`config.mk`:
```
export PLATFORM = ihp-sg13g2
export DESIGN_NAME = microcode_sequencer
export DESIGN_NICKNAME = d
export VERILOG_FILES = /design/src/rtl/microcode_sequencer.sv
export SDC_FILE = /design/constraint.sdc
export NUM_CORES = 1
export LEC_CHECK = 0
export BUFFER_PORTS_ARGS = -buffer_cell sg13g2_buf_4
export CAP_MARGIN = 20
export CORE_ASPECT_RATIO = 0.5
export CORE_MARGIN = 20
export CORE_UTILIZATION = 50
export DETAILED_ROUTE_END_ITERATION = 10
export PLACE_DENSITY = 0.78
export SETUP_SLACK_MARGIN = 0.4
export SLEW_MARGIN = 20
export SYNTH_ARGS = -nofsm -noshare
export SYNTH_HDL_FRONTEND = slang
export SYNTH_SLANG_ARGS = --single-unit
```
`constraint.sdc`:
```
create_clock -name clk -period 1.5 [get_ports clk]
set_input_delay 0.15 -clock clk [delete_from_list [all_inputs] [get_ports clk]]
set_output_delay 0.15 -clock clk [all_outputs]
set_load 0.02 [all_outputs]
```
`src/rtl/microcode_sequencer.sv`:
```
// Micro-instruction sequencer: decodes WRITE / READ-range / GO words and drives the
// sample memory, the streamed read-out port and the compute-core start/done handshake.
module microcode_sequencer #(
  parameter int RD_LATENCY = 1,
  parameter int GO_TIMEOUT = 0
) (
  input  logic        clk,
  input  logic        rst,
  input  logic        instr_valid,
  input  logic [31:0] instr_data,
  output logic        instr_ready,
  output logic        mem_wr_en,
  output logic        mem_rd_en,
  output logic [14:0] mem_addr,
  output logic [14:0] mem_wr_data,
  input  logic [14:0] mem_rd_data,
  output logic        out_valid,
  output logic [14:0] out_data,
  input  logic        out_ready,
  output logic        core_go,
  input  logic        core_done,
  output logic        busy,
  output logic        err_range,
  output logic        err_timeout
);

  typedef enum logic [2:0] {
    S_IDLE,
    S_WRITE,
    S_RD_SETUP,
    S_RD_ISSUE,
    S_RD_WAIT,
    S_RD_OUT,
    S_GO_PULSE,
    S_GO_WAIT
  } state_t;

  state_t      state;
  state_t      state_nxt;
  logic [15:0] cur;      // address field / read cursor; 16 bits so end=0x7FFF cannot wrap
  logic [14:0] lo;       // write data or read end address
  logic [14:0] rd_word;
  logic [2:0]  lat_cnt;
  logic [31:0] go_cnt;

  logic accept;
  logic range_empty;
  logic last_word;
  logic lat_done;
  logic timeout_hit;

  assign accept      = instr_valid && instr_ready;
  assign range_empty = ({1'b0, lo} < cur);
  assign last_word   = (cur == {1'b0, lo});
  assign lat_done    = (lat_cnt == 3'(RD_LATENCY));
  assign timeout_hit = (GO_TIMEOUT > 0) && (go_cnt == 32'(GO_TIMEOUT));

  // Gated by rst so the handshake is closed while reset is held.
  assign instr_ready = (state == S_IDLE) && !rst;
  assign busy        = (state != S_IDLE);
  assign mem_addr    = cur[14:0];
  assign mem_wr_data = (state == S_WRITE) ? lo : 15'd0;
  assign out_data    = rd_word;

  always_comb begin
    state_nxt   = state;
    mem_wr_en   = 1'b0;
    mem_rd_en   = 1'b0;
    out_valid   = 1'b0;
    core_go     = 1'b0;
    err_range   = 1'b0;
    err_timeout = 1'b0;
    case (state)
      S_IDLE: begin
        if (accept) begin
          if (instr_data[31])      state_nxt = S_GO_PULSE;
          else if (instr_data[30]) state_nxt = S_RD_SETUP;
          else                     state_nxt = S_WRITE;
        end
      end
      S_WRITE: begin
        mem_wr_en = 1'b1;
        state_nxt = S_IDLE;
      end
      S_RD_SETUP: begin
        if (range_empty) begin
          err_range = 1'b1;
          state_nxt = S_IDLE;
        end else begin
          state_nxt = S_RD_ISSUE;
        end
      end
      S_RD_ISSUE: begin
        mem_rd_en = 1'b1;
        state_nxt = S_RD_WAIT;
      end
      S_RD_WAIT: begin
        if (lat_done) state_nxt = S_RD_OUT;
      end
      S_RD_OUT: begin
        out_valid = 1'b1;
        if (out_ready) state_nxt = last_word ? S_IDLE : S_RD_ISSUE;
      end
      S_GO_PULSE: begin
        core_go   = 1'b1;
        state_nxt = S_GO_WAIT;
      end
      S_GO_WAIT: begin
        if (core_done) begin
          state_nxt = S_IDLE;
        end else if (timeout_hit) begin
          err_timeout = 1'b1;
          state_nxt   = S_IDLE;
        end
      end
      default: state_nxt = S_IDLE;
    endcase
  end

  always_ff @(posedge clk) begin
    if (rst) begin
      state   <= S_IDLE;
      cur     <= 16'd0;
      lo      <= 15'd0;
      rd_word <= 15'd0;
      lat_cnt <= 3'd0;
      go_cnt  <= 32'd0;
    end else begin
      state <= state_nxt;
      // GO words leave the address fields untouched so mem_addr keeps its last value.
      if (accept && !instr_data[31]) begin
        cur <= {1'b0, instr_data[29:15]};
        lo  <= instr_data[14:0];
      end
      if (state == S_RD_OUT && out_ready && !last_word) cur <= cur + 16'd1;
      if (state == S_RD_ISSUE)     lat_cnt <= 3'd1;
      else if (state == S_RD_WAIT) lat_cnt <= lat_cnt + 3'd1;
      if (state == S_RD_WAIT && lat_done) rd_word <= mem_rd_data;
      if (state == S_GO_PULSE)     go_cnt <= 32'd1;
      else if (state == S_GO_WAIT) go_cnt <= go_cnt + 32'd1;
    end
  end

endmodule

```
==> results.cfg, run 1 <==
[sta]
grt_setup_unrepaired = true
finalHoldViolCount = 0
maxClockFrequency_mhz = 691.1
slew_headroom = 0.9111
finalSetupTns_ns = 0
setup_violations = 0
drv_fanout = 0
worst_slew_pin_slew_ns = 0.2228
final_max_slew_viol_count = 0
skew_ns = 0.006120
final.min_clock_period_ns = 1.447
finalCritPeriodShare = 0.9646

[die]
tapCellCount = 0
fp.dieH_microns = 115.7
start_util = 0.5287
core_area_sq_mm = 0.01082
die_area_sq_mm = 0.02212
die_x_microns = 191.3
rows = 19
pin_count = 105

[clock_network]
cts.path.max_buffers = 2
h-tree-depth = 3
cts_buffers = 9
holdBufCountCts = 0
cts_num_sinks = 52
insertion_delay_ns = 0.18
cts.clk_slew.worst_paths_ns = 0.04
cts_tree = built
cts_root_buf = buf_8

[setup_path]
path_buf_inv = 2
end_kind = flop
critical_path_arrival_ns = 1.51
critPathLaunchType = flop
crit_family = simple AND/OR/NAND/NOR gates
crit_type = reg -> reg
path_cells = xor2_1 -> nor4_2 -> nand4_1 -> or4_1 -> buf_8 -> buf_2 -> and4_1 -> nor3_2 -> nor2_1
crit_fanout = 7
worst_path_max_delay_cell = or4_1
required_ns = 1.56
max_stage_delay_ns = 0.30

[flow_run]
cap_violations = 0

[finish]
antenna_cells = 0
nFillCells = 379
drive_gt1_frac = 0.3988
final_util = 0.8694
nets = 689
areaGrowthSynthToFinish_pct = 64.46
final_cell_count_no_fill = 642

[yosys]
synth.area.top_cells = dfrbpq_1 45%, nand2_1 10%, a21oi_1 7.8%, and2_1 4.1%, buf_1 3.8%
syn_inst = 405
syn_area_per_cell_sq_um = 14.13
synth-seq-cells = 52
yosysWarnings = 1
yosys.area.top_type = dfrbpq_1
synth_top_area_share = 0.4452
synthDistinctLibCells = 35
syn_area_sq_mm = 0.005723
seq_area_frac_synth = 0.4452
ys.flop_type = dfrbpq_1

[grt]
grt_max_degree = 9
overflow = 0
grt_pass1_wl_microns = 22800
antenna_found_initial = 0
track_usage = 0.08764
grt_pass1_vias = 3516

[route]
first_pass_iters = 4
routed_wl_microns = 15880
drt_iter0_markers = 200
post_drt_wl_per_cell_microns = 24.74
vias_per_cell = 5.550
via_count = 3563
drc = 0
final_antenna_net_count = 0

[placement]
port_buffers = 103
placed_cells = 564
post-dp-hpwl_microns = 10940
gp_congestion = 0.5428

[power]
power.density_cell_area_mw_per_mm2 = 497.3
finalPower_w = 0.004680
leakage_nw = 185.7
ir_drop_v = 0.01046

[outcome]
status = finished, final reports clean

[hold_path]
hold_path_class = in -> reg
[worst reg2reg max path, stage by stage (launching register included)]
cell and delay [ns]:
dfrbpq_2 0.20, xor2_1 0.12, nor4_2 0.13, nand4_1 0.14
or4_1 0.30, buf_8 0.12, buf_2 0.08, and4_1 0.10
nor3_2 0.08, nor2_1 0.06
[power by group]
group / internal (W) / switching, W / total, W
Sequential: 0.00206 / 0.0000850 / 0.00215
Clock: 0.000473 / 0.000378 / 0.000851
Combinational: 0.000912 / 0.000770 / 0.00168
[synth_stat cells (all sizes together), types with 2 or more instances]
cell type,instances
nor4,7
nor3,16
a221oi,8
inv,19
a22oi,4
a21oi,49
buf,36
a21o,3
nand3b,4
nor2b,15
and2,27
and3,4
nand2,82
xnor2,2
nor2,18
mux2,9
xor2,2
o21ai,11
nand4,7
dfrbpq,52
nand3,12
nand2b,12
[layer usage]
metal	vias up	share of wire	wire length, microns	global-route usage
Metal5	-	0	0	0
Metal4	0	0.039	622	0.002808
Metal3	132	0.43	6839	0.1461
Metal2	1618	0.53	8419	0.2086
Metal1	1813	-	-	-
[flip-flops by register name, indices dropped and copies added, names as in the netlist]
signal	cells
out_data	15
lat_cnt	3
cur	16
lo	15
state	3
[area by class of cell]
cell class	instances	area [sq um]	area share
inverter	19	119.8	0.01272
clock inverter	4	21.77	0.002313
multi-input combinational	296	3141	0.3337
clock buffer	12	234.1	0.02487
timing repair buffer	206	2925	0.3108
tie	53	384.7	0.04087
sequential	52	2586	0.2747
[final timing paths]
kind	start	to	slack, ns	cells after the start
worst max-delay path	cur[2]$_SDFFE_PP0P_	cur[13]$_SDFFE_PP0P_	0.05	9
worst min-delay path	instr_data[6]	lo[6]$_SDFFE_PP0P_	0.14	3
worst max register to register	cur[2]$_SDFFE_PP0P_	cur[13]$_SDFFE_PP0P_	0.05	9
worst min register to register	out_data[10]$_SDFFE_PP0P_	out_data[10]$_SDFFE_PP0P_	0.30	2
[placed cells by master (no fill, tap or decap), types with 2 or more instances in the layout]
cell type	Yosys	layout
a21oi_2	0	25
nand2_1	82	48
nand2b_2	1	2
o21ai_1	11	11
buf_16	0	6
nand4_1	7	7
tiehi	1	52
a221oi_1	8	8
nor3_2	1	8
nor2b_1	15	11
buf_8	2	42
a21oi_1	49	24
and3_1	3	3
buf_4	0	89
nor4_1	7	3
nor2b_2	0	4
and2_2	1	7
xor2_1	2	2
xnor2_1	2	2
nand2b_1	11	10
nand3b_1	4	4
inv_1	19	20
nand2_2	0	34
dfrbpq_2	0	21
nor2_1	17	17
nor3_1	15	8
dfrbpq_1	52	31
nand3_1	12	12
buf_1	30	72
mux2_1	9	9
and2_1	26	20
inv_2	0	2
a22oi_1	4	4
nor4_2	0	4
buf_2	4	9
a21o_1	3	3
[cell families (layout without fill, tap and decap cells)]
group | after synthesis | count (layout) | synth area share
AOI/OAI and AO/OA | 75 | 75 | 0.1297
xor gates and xnor gates | 4 | 4 | 0.01015
buffers and inverters | 55 | 241 | 0.07071
DFF | 52 | 52 | 0.4452
muxes | 9 | 9 | 0.02854
other | 2 | 53 | 0.002537
and+or+nand+nor | 208 | 208 | 0.3133
[through the flow]
step	setup slack [ns]	area (sq um)	hold slack, ns
after global routing	-0.04576	9411	0.1248
after floorplan	0.2036	6314	0.2489
after CTS	0.1170	8555	0.1286
after detailed placement	0.06811	7680	0.2914
after global placement	0.08791	7680	0.2896
final	0.05311	9411	0.1362
[repair_timing]
action / 4_1_cts / 5_1_grt
hold endpoints to repair: 0 / 0
pin swaps: 24 / 49
setup buffers: 27 / 35
endpoints found under the setup margin: 67 / 67
gates resized for setup: 74 / 95
Power figures use the tool's default switching activity.
==> run 2, diff against run 1 <==
==> constraint.sdc (replaced) <==
create_clock -name clk -period 1.5 [get_ports clk]
set_input_delay 0.225 -clock clk [delete_from_list [all_inputs] [get_ports clk]]
set_output_delay 0.225 -clock clk [all_outputs]
set_load 0.02 [all_outputs]
==> results.cfg, run 2 (synthesis gave the netlist of run 1 again) <==
[sta]
finalHoldViolCount = 0
drv_fanout = 0
setup_ws_ns = 0.01734
slew_headroom = 0.9020
finalCritPeriodShare = 0.9884
final_max_slew_viol_count = 0
final.min_clock_period_ns = 1.483
worst_slew_pin_slew_ns = 0.2456
skew_ns = 0.006713
setup_violations = 0
grt_setup_unrepaired = true
maxClockFrequency_mhz = 674.5

[clock_network]
cts_root_buf = buf_8
cts.path.max_buffers = 2
cts_buffers = 9
insertion_delay_ns = 0.18
cts.clk_slew.worst_paths_ns = 0.04
holdBufCountCts = 0
h-tree-depth = 3
cts_tree = built
cts_num_sinks = 52

[power]
seqPwrFrac = 0.429
power_switching_w = 0.001387
power.internal_w = 0.003641
pwr-share-comb = 0.398
leakage_nw = 181.8
p_sw_frac = 0.2759
clockPowerShare = 0.173
ir_drop_v = 0.006845
power.density_cell_area_mw_per_mm2 = 514.7

[grt]
antenna_found_initial = 0
grt_pass1_vias = 3352
grt_pass1_wl_microns = 22770
track_usage = 0.08892
grt_max_degree = 9
overflow = 0

[finish]
largest_reg_flops = 16
areaGrowthSynthToFinish_pct = 70.74
antenna_cells = 0
nFillCells = 313
mostFrequentLayoutCell = buf_4
final_area_sq_mm = 0.009771
final_cell_count_no_fill = 639
nets = 686
drive_gt1_frac = 0.4695
final_cell_mix = 85 x buf_4, 59 x buf_1, 52 x tiehi, 48 x buf_8, 43 x nand2_2
regMostFlops = cur

[die]
die_area_sq_mm = 0.02212
start_util = 0.5287
core_area_sq_mm = 0.01082
die_x_microns = 191.3
tapCellCount = 0
fp.dieH_microns = 115.7
rows = 19
pin_count = 105

[setup_path]
critical_path_arrival_ns = 1.54
path_cells = nor2b_2 -> nor4_2 -> nand4_1 -> or4_1 -> buf_8 -> nand4_1 -> mux2_1 -> a21oi_2
worst_path_max_delay_cell = or4_1
cp_common_cell = nand4_1
crit_fanout = 8
crit_family = simple AND/OR/NAND/NOR gates
max_stage_delay_ns = 0.25
path_buf_inv = 1
required_ns = 1.55
end_kind = flop
crit_type = reg -> reg
critPathLaunchType = flop

[route]
final_antenna_net_count = 0
routed_wl_microns = 18860
vias_per_cell = 6.056
via_count = 3870
post_drt_wl_per_cell_microns = 29.51
drt_iter0_markers = 297
drc = 0
first_pass_iters = 5

[outcome]
status = finished, final reports clean

[placement]
post-dp-hpwl_microns = 10850
placed_area_sq_mm = 0.007704
gp_congestion = 0.5445
dpl_worst_slack_ns = 0.04246
port_buffers = 103
placed_cells = 565

[flow_run]
cap_violations = 0

[hold_path]
hold_path_class = in -> reg
==> run 2: cell types whose count changed in the layout (fill, tap and decap cells not counted), sizes merged <==
cell / previous run / this run
buf: 218 / 215
==> run 2: power by group through the flow <==
stage	combinational [W]	clock [W]	sequential [W]
floorplan	0.000714	0	0.00214
global placement	0.00103	0	0.00214
detailed placement	0.00104	0	0.00215
CTS	0.00140	0.000857	0.00214
global route	0.00209	0.000928	0.00217
finish	0.00200	0.000871	0.00216
==> run 2: what timing repair did <==
item / CTS / global route
setup buffers: 26 / 32
endpoints found under the setup margin: 69 / 72
pin swaps: 29 / 64
gates resized for setup: 91 / 134
==> run 2: area by class of cell <==
type	instances	area, sq um	area share
clock buffer	12	234.1	0.02396
clock inverter	4	21.77	0.002228
inverter	19	121.6	0.01244
multi-input combinational	296	3282	0.3359
sequential	52	2595	0.2656
tie	53	384.7	0.03937
timing repair buffer	203	3132	0.3205
==> run 2: worst reg2reg max path: cells and delay by family, from the launching register on <==
kind | cells | stage delay, ns
compound gates | 1 | 0.08
buf+inv | 1 | 0.11
flops | 1 | 0.20
mux | 1 | 0.20
simple gates | 5 | 0.78
==> run 2: worst paths after layout <==
kind	from	end	slack (ns)	depth (start not counted)
setup / recovery	lo[12]$_SDFFE_PP0P_	cur[3]$_SDFFE_PP0P_	0.02	8
hold / removal	mem_rd_data[0]	out_data[0]$_SDFFE_PP0P_	0.21	3
setup reg to reg	lo[12]$_SDFFE_PP0P_	cur[3]$_SDFFE_PP0P_	0.02	8
hold reg to reg	out_data[3]$_SDFFE_PP0P_	out_data[3]$_SDFFE_PP0P_	0.32	2
==> run 2: metrics by stage <==
stage | power, W | hold WS [ns] | utilization | TNS [ns]
after detailed placement | 0.003182 | 0.2928 | 0.7117 | 0
after global routing | 0.005186 | 0.1867 | 0.9026 | -0.2146
after CTS | 0.004400 | 0.1932 | 0.8052 | 0
after floorplan | 0.002856 | 0.2896 | - | 0
final | 0.005029 | 0.2095 | 0.9026 | 0
after global placement | 0.003172 | 0.2898 | 0.7117 | 0
==> run 2: layer usage <==
metal / vias up / wire [microns] / track usage
Metal2: 1821 / 9883 / 0.2281
Metal4: 2 / 1486 / 0
Metal5: - / 3 / 0
Metal1: 1809 / - / -
Metal3: 238 / 7484 / 0.1377
==> run 3, diff against run 2 <==
--- a/config.mk
+++ b/config.mk
@@ -11,7 +11,7 @@
 export CORE_MARGIN = 20
 export CORE_UTILIZATION = 50
 export DETAILED_ROUTE_END_ITERATION = 10
-export PLACE_DENSITY = 0.78
+export PLACE_DENSITY_LB_ADDON = 0.1
 export SETUP_SLACK_MARGIN = 0.4
 export SLEW_MARGIN = 20
 export SYNTH_ARGS = -nofsm -noshare
==> results.cfg, run 3 (synthesis gave the netlist of run 1 again) <==
[outcome]
status = finished, final reports clean

[finish]
final_cell_count_no_fill = 647
nets = 694
areaGrowthSynthToFinish_pct = 63.70
mostFrequentLayoutCell = buf_4
antenna_cells = 0
nFillCells = 338
final_area_sq_mm = 0.009368
final_cell_mix = 87 x buf_4, 71 x buf_1, 60 x nand2_1, 52 x tiehi, 41 x buf_8
regMostFlops = cur
drive_gt1_frac = 0.3787
largest_reg_flops = 16

[grt]
grt_max_degree = 9
grt_pass1_vias = 3544
grt_pass1_wl_microns = 23510
track_usage = 0.09121
antenna_found_initial = 0
overflow = 0

[route]
vias_per_cell = 5.448
via_count = 3525
routed_wl_microns = 16270
final_antenna_net_count = 0
drc = 0
post_drt_wl_per_cell_microns = 25.14
first_pass_iters = 4
drt_iter0_markers = 195

[setup_path]
end_kind = flop
crit_fanout = 5
crit_type = reg -> reg
critPathLaunchType = flop
required_ns = 1.55
critical_path_arrival_ns = 1.53

[sta]
drv_fanout = 0
maxClockFrequency_mhz = 678.1
finalCritPeriodShare = 0.9831
skew_ns = 0.004862
slew_headroom = 0.9047
finalHoldViolCount = 0
final.min_clock_period_ns = 1.475
grt_setup_unrepaired = true
worst_slew_pin_slew_ns = 0.2389
final_max_slew_viol_count = 0
setup_violations = 0

[die]
fp.dieH_microns = 115.7
rows = 19
pin_count = 105
die_area_sq_mm = 0.02212
core_area_sq_mm = 0.01082
die_x_microns = 191.3
tapCellCount = 0
start_util = 0.5287

[clock_network]
cts_tree = built
cts_root_buf = buf_8
cts_num_sinks = 52
insertion_delay_ns = 0.18
cts.clk_slew.worst_paths_ns = 0.03
cts.path.max_buffers = 2
h-tree-depth = 3
holdBufCountCts = 0
cts_buffers = 9

[power]
ir_drop_v = 0.01175
leakage_nw = 196.0
power.density_cell_area_mw_per_mm2 = 499.9

[placement]
placed_area_sq_mm = 0.007717
port_buffers = 103
gp_congestion = 0.5589
post-dp-hpwl_microns = 10980
placed_cells = 567

[flow_run]
cap_violations = 0

[hold_path]
hold_path_class = in -> reg
==> run 3: cell types whose count changed in the layout (fill, tap and decap cells not counted), sizes merged <==
| cell | before | now |
|---|---|---|
| buf | 215 | 223 |
==> run 3: area by class of cell <==
| type | count | area [sq um] | share of cell area |
|---|---|---|---|
| multi-input combinational | 296 | 3039 | 0.3244 |
| sequential | 52 | 2591 | 0.2766 |
| inverter | 19 | 114.3 | 0.01220 |
| tie | 53 | 384.7 | 0.04106 |
| clock inverter | 4 | 21.77 | 0.002324 |
| timing repair buffer | 211 | 2983 | 0.3184 |
| clock buffer | 12 | 234.1 | 0.02499 |
==> run 3: final timing paths <==
check / to / slack [ns] / startpoint / cells past startpoint
worst max-delay path: state[1]$_SDFFE_PP0P_ / 0.03 / lo[5]$_SDFFE_PP0P_ / 9
worst max register to register: state[1]$_SDFFE_PP0P_ / 0.03 / lo[5]$_SDFFE_PP0P_ / 9
worst min register to register: out_data[10]$_SDFFE_PP0P_ / 0.30 / out_data[10]$_SDFFE_PP0P_ / 2
worst min-delay path: lo[2]$_SDFFE_PP0P_ / 0.21 / instr_data[2] / 3
==> run 3: where the power goes <==
part | total (W) | internal (W) | switching, W
Combinational | 0.00170 | 0.000922 | 0.000776
Sequential | 0.00214 | 0.00206 | 0.0000801
Clock | 0.000841 | 0.000473 | 0.000369
Total | 0.00468 | 0.00346 | 0.00123
==> run 3: repair_timing <==
| action | 4_1_cts | 5_1_grt |
|---|---|---|
| resized for setup | 102 | 49 |
| setup endpoints to repair | 70 | 71 |
| pin swaps | 26 | 19 |
| setup buffers | 37 | 27 |
==> run 3: routing by layer <==
layer / wire, microns / track usage
Metal2: 8498 / 0.2197
Metal3: 7244 / 0.1513
Metal4: 524 / 0.001404
Metal5: 0 / 0
==> run 3: per-stage QoR <==
step	hold slack (ns)	utilization	setup WS [ns]	power (W)	TNS [ns]
after global routing	0.1989	0.8654	-0.06156	0.004869	-0.3463
final	0.2126	0.8654	0.02529	0.004683	0
after global placement	0.2904	0.7129	0.1197	0.003165	0
after CTS	0.2038	0.8171	0.1238	0.004392	0
after detailed placement	0.2976	0.7129	0.07850	0.003181	0
after floorplan	0.2896	-	0.2036	0.002856	0
==> run 3: worst max-delay path, cell delays in order, from the launching register on <==
cell and delay [ns]:
dfrbpq_2 0.22, nand2b_1 0.12, buf_1 0.09, nand3b_1 0.13, buf_1 0.10, or4_1 0.24, buf_2 0.12, a21oi_1 0.14
nor2b_1 0.14, a221oi_1 0.07
